===== src/rtl/alu_issue_arbiter_if.sv =====
// Request, ALU-side and response signals shared between the issue logic,
// the arbiter and the ALU instance.
interface alu_issue_arbiter_if #(
    parameter int WIDTH = 32
);
    logic             req0_valid;
    logic             req0_ready;
    logic [1:0]       req0_opcode;
    logic [WIDTH-1:0] req0_a;
    logic [WIDTH-1:0] req0_b;

    logic             req1_valid;
    logic             req1_ready;
    logic [1:0]       req1_opcode;
    logic [WIDTH-1:0] req1_a;
    logic [WIDTH-1:0] req1_b;

    logic [1:0]       alu_opcode;
    logic [WIDTH-1:0] alu_a;
    logic [WIDTH-1:0] alu_b;
    logic [WIDTH-1:0] alu_result;

    logic             rsp_valid;
    logic             rsp_ready;
    logic             rsp_id;
    logic [WIDTH-1:0] rsp_result;
    logic             rsp_error;

    // Arbiter side
    modport slave (
        input  req0_valid, req0_opcode, req0_a, req0_b,
        input  req1_valid, req1_opcode, req1_a, req1_b,
        input  alu_result, rsp_ready,
        output req0_ready, req1_ready,
        output alu_opcode, alu_a, alu_b,
        output rsp_valid, rsp_id, rsp_result, rsp_error
    );

    // Requester / ALU / consumer side
    modport master (
        output req0_valid, req0_opcode, req0_a, req0_b,
        output req1_valid, req1_opcode, req1_a, req1_b,
        output alu_result, rsp_ready,
        input  req0_ready, req1_ready,
        input  alu_opcode, alu_a, alu_b,
        input  rsp_valid, rsp_id, rsp_result, rsp_error
    );
endinterface


===== src/rtl/alu_issue_arbiter.sv =====
// Round-robin issue arbiter sharing one combinational ALU between two
// requesters; holds operands for the multicycle MUL window and returns the
// tagged result over a valid/ready response channel.
module alu_issue_arbiter #(
    parameter int WIDTH       = 32,
    parameter int MUL_LATENCY = 3
) (
    input  logic                clock,
    input  logic                reset_n,
    alu_issue_arbiter_if.slave  bus
);
    typedef enum logic [1:0] {IDLE, EXEC, RESP} state_t;

    localparam logic [1:0] OP_MUL  = 2'd2;
    localparam logic [1:0] OP_ILL  = 2'd3;
    localparam logic [3:0] MUL_CNT = 4'(MUL_LATENCY);

    state_t           state;
    state_t           state_nxt;
    logic             last_grant;
    logic [3:0]       cnt;

    logic             any_valid;
    logic             grant;
    logic             accept;
    logic [1:0]       sel_op;
    logic [WIDTH-1:0] sel_a;
    logic [WIDTH-1:0] sel_b;

    // Round-robin choice: the requester that did not win last time breaks ties
    always_comb begin
        any_valid = bus.req0_valid | bus.req1_valid;
        if (bus.req0_valid && bus.req1_valid) begin
            grant = ~last_grant;
        end else begin
            grant = bus.req1_valid;
        end
        sel_op = grant ? bus.req1_opcode : bus.req0_opcode;
        sel_a  = grant ? bus.req1_a      : bus.req0_a;
        sel_b  = grant ? bus.req1_b      : bus.req0_b;
    end

    // State register
    always_ff @(posedge clock or negedge reset_n) begin
        if (!reset_n) begin
            state <= IDLE;
        end else begin
            state <= state_nxt;
        end
    end

    // Next-state logic
    always_comb begin
        state_nxt = state;
        case (state)
            IDLE: if (accept)        state_nxt = (sel_op == OP_ILL) ? RESP : EXEC;
            EXEC: if (cnt == 4'd1)   state_nxt = RESP;
            RESP: if (bus.rsp_ready) state_nxt = IDLE;
            default:                 state_nxt = IDLE;
        endcase
    end

    // Handshake outputs: ready only while idle, valid only while responding
    always_comb begin
        accept         = (state == IDLE) && any_valid;
        bus.req0_ready = accept && !grant;
        bus.req1_ready = accept && grant;
        bus.rsp_valid  = (state == RESP);
    end

    // Instruction capture, multicycle counter and result capture
    always_ff @(posedge clock or negedge reset_n) begin
        if (!reset_n) begin
            bus.alu_opcode <= '0;
            bus.alu_a      <= '0;
            bus.alu_b      <= '0;
            bus.rsp_result <= '0;
            bus.rsp_id     <= 1'b0;
            bus.rsp_error  <= 1'b0;
            last_grant     <= 1'b1;
            cnt            <= '0;
        end else begin
            if (accept) begin
                bus.alu_opcode <= sel_op;
                bus.alu_a      <= sel_a;
                bus.alu_b      <= sel_b;
                bus.rsp_id     <= grant;
                last_grant     <= grant;
                if (sel_op == OP_ILL) begin
                    bus.rsp_result <= '0;
                    bus.rsp_error  <= 1'b1;
                end else begin
                    cnt <= (sel_op == OP_MUL) ? MUL_CNT : 4'd1;
                end
            end
            if (state == EXEC) begin
                cnt <= cnt - 4'd1;
                if (cnt == 4'd1) begin
                    bus.rsp_result <= bus.alu_result;
                    bus.rsp_error  <= 1'b0;
                end
            end
        end
    end
endmodule


===== src/flat_wrapper.sv =====
// flat-port wrapper written by rule: the top's interface ports become plain ports
module alu_issue_arbiter_flat 
#(
    parameter int WIDTH       = 32,
    parameter int MUL_LATENCY = 3
)
  (clock, reset_n, bus_req0_valid, bus_req0_opcode, bus_req0_a, bus_req0_b, bus_req1_valid, bus_req1_opcode, bus_req1_a, bus_req1_b, bus_alu_result, bus_rsp_ready, bus_req0_ready, bus_req1_ready, bus_alu_opcode, bus_alu_a, bus_alu_b, bus_rsp_valid, bus_rsp_id, bus_rsp_result, bus_rsp_error);
  alu_issue_arbiter_if #(.WIDTH(WIDTH)) bus_i ();
  input  logic clock;
  input  logic reset_n;
  input wire logic [$bits(bus_i.req0_valid)-1:0] bus_req0_valid;
  input wire logic [$bits(bus_i.req0_opcode)-1:0] bus_req0_opcode;
  input wire logic [$bits(bus_i.req0_a)-1:0] bus_req0_a;
  input wire logic [$bits(bus_i.req0_b)-1:0] bus_req0_b;
  input wire logic [$bits(bus_i.req1_valid)-1:0] bus_req1_valid;
  input wire logic [$bits(bus_i.req1_opcode)-1:0] bus_req1_opcode;
  input wire logic [$bits(bus_i.req1_a)-1:0] bus_req1_a;
  input wire logic [$bits(bus_i.req1_b)-1:0] bus_req1_b;
  input wire logic [$bits(bus_i.alu_result)-1:0] bus_alu_result;
  input wire logic [$bits(bus_i.rsp_ready)-1:0] bus_rsp_ready;
  output wire logic [$bits(bus_i.req0_ready)-1:0] bus_req0_ready;
  output wire logic [$bits(bus_i.req1_ready)-1:0] bus_req1_ready;
  output wire logic [$bits(bus_i.alu_opcode)-1:0] bus_alu_opcode;
  output wire logic [$bits(bus_i.alu_a)-1:0] bus_alu_a;
  output wire logic [$bits(bus_i.alu_b)-1:0] bus_alu_b;
  output wire logic [$bits(bus_i.rsp_valid)-1:0] bus_rsp_valid;
  output wire logic [$bits(bus_i.rsp_id)-1:0] bus_rsp_id;
  output wire logic [$bits(bus_i.rsp_result)-1:0] bus_rsp_result;
  output wire logic [$bits(bus_i.rsp_error)-1:0] bus_rsp_error;
  assign bus_i.req0_valid = bus_req0_valid;
  assign bus_i.req0_opcode = bus_req0_opcode;
  assign bus_i.req0_a = bus_req0_a;
  assign bus_i.req0_b = bus_req0_b;
  assign bus_i.req1_valid = bus_req1_valid;
  assign bus_i.req1_opcode = bus_req1_opcode;
  assign bus_i.req1_a = bus_req1_a;
  assign bus_i.req1_b = bus_req1_b;
  assign bus_i.alu_result = bus_alu_result;
  assign bus_i.rsp_ready = bus_rsp_ready;
  assign bus_req0_ready = bus_i.req0_ready;
  assign bus_req1_ready = bus_i.req1_ready;
  assign bus_alu_opcode = bus_i.alu_opcode;
  assign bus_alu_a = bus_i.alu_a;
  assign bus_alu_b = bus_i.alu_b;
  assign bus_rsp_valid = bus_i.rsp_valid;
  assign bus_rsp_id = bus_i.rsp_id;
  assign bus_rsp_result = bus_i.rsp_result;
  assign bus_rsp_error = bus_i.rsp_error;
  alu_issue_arbiter #(.WIDTH(WIDTH), .MUL_LATENCY(MUL_LATENCY)) u_core (.clock(clock), .reset_n(reset_n), .bus(bus_i));
endmodule

===== config.mk =====
export PLATFORM = asap7
export DESIGN_NAME = alu_issue_arbiter_flat
export DESIGN_NICKNAME = d
export VERILOG_FILES = /design/src/rtl/alu_issue_arbiter_if.sv /design/src/rtl/alu_issue_arbiter.sv /design/src/flat_wrapper.sv
export SDC_FILE = /design/constraint.sdc
export NUM_CORES = 1
export LEC_CHECK = 0
export BUFFER_PORTS_ARGS = -buffer_cell BUFx2_ASAP7_75t_R
export CAP_MARGIN = 20
export CORE_UTILIZATION = 48
export CORNER = BC
export CTS_CLUSTER_SIZE = 30
export DETAILED_ROUTE_END_ITERATION = 12
export PLACE_DENSITY = 0.83
export SYNTH_ARGS = -nofsm -noshare
export SYNTH_HDL_FRONTEND = slang
export SYNTH_SLANG_ARGS = --single-unit

===== constraint.sdc =====
# times in ps, capacitances in fF
create_clock -name clock -period 220 [get_ports clock]
set_clock_uncertainty 10 [all_clocks]
set_input_delay 44 -clock clock [delete_from_list [all_inputs] [get_ports clock]]
set_output_delay 44 -clock clock [all_outputs]
set_load 2 [all_outputs]

Yosys cells after proc, flatten, opt, wreduce, memory -nomap -nowiden
Cells that the tools add are included.

Flip-flop bits (word level): 107. Output and inout bits: 103.

$add $sub $neg: 1. Equal/unequal tests: 9. Multiplexer cells: 21. Bitwise gates (word level): 2. Reductions and logical operators: 9.

Operators with widths (number): $mux W32 (6); $mux W2 (6); $mux W4 (3); $eq A2 B2 Y1 const B (3); $pmux W2 S3 (1); $mux W1 (5); $eq A4 B1 Y1 const B (1); $logic_and A1 B1 Y1 (4); $ne A2 B1 Y1 const B (2); $ne A2 B2 Y1 const B (2); $sub A4 B1 Y4 const B (1); $reduce_and A3 Y1 (1); $eq A2 B1 Y1 const B (1); $logic_not A2 Y1 (1); $reduce_and A2 Y1 (1); $reduce_bool A2 Y1 (1); $logic_not A1 Y1 (1); $not A1 Y1 (1); $or A1 B1 Y1 (1).

Logic depth before layout (Yosys ltp)
Depth in word-level cells: 8. Depth in mapped cells: 6.

Least setup slack after synthesis
OpenSTA, ideal clock, no wires.

Kind: register to output. Start: register u_core.state[1]. End: output bus_req1_ready. Data arrival time: 145.9 ps. Required time: 166.0 ps. Path slack: 20.1 ps. Cell stages (with the launch flop): 5. Buffers on the path: 2. Path through: DFFASRHQNx1 > AND2x4 > OA211x2 > BUFx4f > BUFx6f.

Longest elaborated chain between the ends: 3.

Ends and longest elaborated chain: start, declared (RTL line alu_issue_arbiter.sv:18) `state_t state;`; start signal, assigned (RTL line alu_issue_arbiter.sv:48) `state <= state_nxt;`; $logic_not A2 Y1 (RTL line alu_issue_arbiter.sv:65) `accept = (state == IDLE) && any_valid;`; $logic_and A1 B1 Y1 (RTL line alu_issue_arbiter.sv:65); $logic_and A1 B1 Y1 (RTL line alu_issue_arbiter.sv:67) `bus.req1_ready = accept && grant;`; end, declared (RTL line flat_wrapper.sv:22) `output wire logic [$bits(bus_i.req1_ready)-1:0] bus_req1_ready;`.

No other way between the ends.

Worst setup path in the final report
Start: register u_core.last_grant. End: register u_core.bus.rsp_result[3] (netlist name).

Longest elaborated chain between the ends: 8.

Ends and longest elaborated chain: start, declared (RTL line alu_issue_arbiter.sv:20) `logic last_grant;`; start signal, assigned (RTL line alu_issue_arbiter.sv:88) `last_grant <= grant;`; $not A1 Y1 (*) (RTL line alu_issue_arbiter.sv:34) `grant = ~last_grant;`; $mux W1 (*) (RTL line alu_issue_arbiter.sv:33) `if (bus.req0_valid && bus.req1_valid) begin`; $mux W2 (*) (RTL line alu_issue_arbiter.sv:38) `sel_op = grant ? bus.req1_opcode : bus.req0_opcode;`; $eq A2 B2 Y1 (*) (RTL line alu_issue_arbiter.sv:89) `if (sel_op == OP_ILL) begin`; $mux W32 (*) (RTL line alu_issue_arbiter.sv:89); $mux W32 (*) (RTL line alu_issue_arbiter.sv:83) `if (accept) begin`; $mux W32 (RTL line alu_issue_arbiter.sv:98) `if (cnt == 4'd1) begin`; $mux W32 (*) (RTL line alu_issue_arbiter.sv:96) `if (state == EXEC) begin`.

Mark *: on every way between the ends. The rest lies on a longest branch, timed or not. A chain may end at the register's enable or synchronous reset.

==> results by group <==
Placed design
  • DP Cell Count: about 840
  • GP Congestion: 0.5735
  • Placed Instance Area: 94.43 um^2
  • Final HPWL DP: 1510 um
  • Port bufs: 271

Critical path
  • Crit end category: register
  • CP startpoint kind: register
  • Slowest stage delay, CP: 52 ps
  • Crit path cell chain: BUFx3 -> BUFx3 -> OA211x2 -> AO21x2 -> AOI21x1 -> BUFx6f -> AO32x2
  • Reg2reg start: u_core.last_grant$_DFFE_PN1P_
  • Crit path arrival time: 248 ps
  • R2r endpoint: u_core.bus.rsp_result[3]$_DFF_PN0_
  • Reg2Reg Depth: 7
  • Crit-path slowest cell: DFFASRHQNx1
  • CP Buf/Inv Count: 3
  • Crit path max fanout: 33
  • Crit path kind: register to register
  • WP data required: 245 ps
  • R2R Setup Slk: -2 ps
  • Critical Path Most Common Cell: BUFx3
  • Crit-path leading delay family: compound AO/OA/AOI/OAI gates

Status
  • Status: finished, violations left
  • Failing checks: negative setup slack

Route
  • WL final: 2239 um
  • Uppermost routed layer: M5
  • M4 wire len: about 300 um
  • Routed wl M3: between 1000 and 1500 um
  • First-iteration detailed-routing DRC count: 254
  • Routed len/inst: about 2.2 um
  • Drc violations: 0
  • M2 WL: 596 um
  • Vias/cell: 6.739
  • Vias: 6,867
  • Final ANT Viol Nets: 0
  • Initial DRT Pass Iterations: 4

CTS
  • # H-tree levels: 3
  • Clk root buf: BUFx4
  • Clock Tree Buf Depth: 2
  • TritonCTS buffer count: 9
  • Worst-Skew Late Latency: between 40 and 50 ps
  • CTS tree: built
  • Clk sinks: 107
  • CTS clock-pin slew for the worst setup and hold paths: 22 ps

Power and ir drop
  • Peak VDD IR: roughly 0.014 V
  • Leakage power: 47.48 nW
  • Power density cells: 36,800 nW/um^2

Synth
  • Synth Instances: 388
  • Largest area contributor in the netlist: DFFASRHQNx1
  • Synth unique cells: 27
  • Mapped Area: between 60 and 70 um^2
  • Area share of the largest cell type after synthesis: ~59%
  • Synth warnings: 1
  • Synth area leaders: DFFASRHQNx1, AO222x2, INVx1
  • Post-synthesis sequential area ratio: 59.15%
  • Register bit total from synthesis: 107
  • Synthesized area per cell: 0.1767 um^2

Floorplan
  • Core area: 137.9 um^2
  • IO Count: 272
  • Die area: just under 200 um^2
  • Die width: 13.95 um
  • # rows: 43
  • Die height: 13.95 um
  • Initial core utilization: 49.71%

STA
  • RSZ-0062 raised after global routing: yes
  • Fin crit period: 222.2 ps
  • Setup TNS: -8.246 ps
  • Slew headroom: a little under three quarters
  • Fin crit share: 101.0%
  • Highest Clock Rate: about 4.5 GHz
  • Final hold viol count: 0
  • Final setup fails: 9
  • Slew Viols, Final: 0
  • Worst slew pin tran: 93.19 ps
  • Setup WS post-layout: -2.151 ps

Global route
  • Grt ovf: 0
  • Largest net degree at the start of global routing: 37
  • Total track usage: 12.72%
  • Vias in the first global route: around 6,400
  • Global-route wire length before repair: ~3200 um

Hold path
  • HP Class: input port to asynchronous set/reset pin

Layout
  • Final Instance Count excl. Fillers: slightly above 1,000
  • Final #Nets: 1,099
  • Layout Cell Area excl Fill: 108.5 um^2
  • Ratio of cells with drive above 1 in the final layout: 62.70%
  • ANT cells: 0
  • P&R area growth vs syn: 58.20%
  • Fin util: 78.65%

Run
  • Max cap viols: 0
## area by class of cell
type | instances | area (um^2)
Timing Repair Buffer | 455 | 34.02
Clock buffer | 13 | 1.633
Tap cell | 86 | 2.508
Clock inverter | 1 | 0.07290
Sequential cell | 107 | 40.56
Multi-Input combinational cell | 143 | 20.30
Tie cell | 107 | 4.680
Fill cell | 538 | 29.45
Inverter | 107 | 4.709
## metal layers
layer	vias up	track usage (%)
M1	2397	-
M2	3526	25.29
M3	754	25.69
M4	190	4.064
M5	0	7.817
M6	0	0
M7	-	0
## cells in the final DEF, fill, tap and decap left out, types with 2 or more instances in the layout
cell type	Yosys	layout
OAI21x1	2	2
AO32x1	3	3
OA211x2	5	5
TIEHIx1	1	107
DFFASRHQNx1	107	107
AND2x4	2	3
NOR2x1	3	3
AO21x1	7	7
INVx2	2	2
BUFx3	0	18
AO32x2	29	29
OA21x2	6	6
AND3x1	2	2
AOI21x1	4	4
BUFx2	17	430
NAND2x1	4	4
BUFx6f	9	8
OR3x1	2	2
INVx1	105	105
BUFx12	0	2
AO222x2	64	64
BUFx4	0	9
AND2x2	4	3
## cell families after synthesis
group | Yosys count | synth area share, %
compound gates | 121 | 26.20
flops | 107 | 59.15
other cells | 1 | 0.06379
simple gates | 21 | 3.083
buf+inv | 137 | 11.27
xor+xnor | 1 | 0.2339
## cell usage after synthesis
| cell | number |
|---|---|
| DFFASRHQNx1 | 107 |
| INVx1 | 105 |
| AO222x2 | 64 |
| AO32x2 | 29 |
| BUFx2 | 17 |
| BUFx6f | 9 |
| AO21x1 | 7 |
| OA21x2 | 6 |
| OA211x2 | 5 |
| AND2x2 | 4 |
| AOI21x1 | 4 |
| BUFx4f | 4 |
| NAND2x1 | 4 |
| AO32x1 | 3 |
| NOR2x1 | 3 |
| AND2x4 | 2 |
| AND3x1 | 2 |
| INVx2 | 2 |
| OAI21x1 | 2 |
| OR3x1 | 2 |
| AND2x6 | 1 |
| AND4x1 | 1 |
| AND4x2 | 1 |
| AND5x1 | 1 |
| AO21x2 | 1 |
| TIEHIx1 | 1 |
| XOR2x2 | 1 |
## worst max-delay path by stage
| stage | from | slack (ps) | cells after the start | endpoint |
|---|---|---|---|---|
| after global placement | bus_req1_opcode[0] | 14 | 7 | u_core.bus.rsp_result[4]$_DFF_PN0_ |
| final | u_core.last_grant$_DFFE_PN1P_ | -2 | 7 | u_core.bus.rsp_result[3]$_DFF_PN0_ |
| after global routing | u_core.last_grant$_DFFE_PN1P_ | -3 | 7 | u_core.bus.rsp_result[15]$_DFF_PN0_ |
| after detailed placement | bus_req1_opcode[0] | 13 | 7 | u_core.bus.rsp_result[6]$_DFF_PN0_ |
| after CTS | u_core.state[1]$_DFFE_PN0P_ | 4 | 4 | bus_req0_ready |
| after floorplan | u_core.state[1]$_DFFE_PN0P_ | 20 | 4 | bus_req1_ready |
## sequential cells by signal, summed over array words and instances, names as in the netlist
name and cells:
u_core.cnt 4, u_core.bus.alu_b 32, u_core.bus.rsp_error 1, u_core.state 2, u_core.bus.alu_a 32, u_core.bus.rsp_result 32, u_core.bus.rsp_id 1, u_core.bus.alu_opcode 2
u_core.last_grant 1
## power breakdown
| group | internal (mW) | switching, mW |
|---|---|---|
| combinational | 1.17 | 1.08 |
| clock | 0.188 | 0.232 |
| sequential | 1.20 | 0.125 |
## what timing repair did
item | 4_1_cts | 5_1_grt
resized for setup | 1 | 3
endpoints found under the setup margin | 2 | 21
gates cloned | 0 | 0
endpoints found under the hold margin | 109 | 39
hold buffers | 119 | 40
pin swaps | 1 | 12
setup buffers | 6 | 1
## metrics by stage
| step | worst slack (ps) | power (mW) | hold WS (ps) |
|---|---|---|---|
| floorplan | 20.07 | 2.775 | 8.208 |
| global placement | 14.14 | 3.288 | 35.99 |
| detailed placement | 13.17 | 3.323 | 36.76 |
| CTS | 4.220 | 3.915 | 0.02820 |
| global route | -2.792 | 4.099 | -0.2248 |
| finish | -2.151 | 3.992 | 2.095 |
Power figures use the tool's default switching activity.
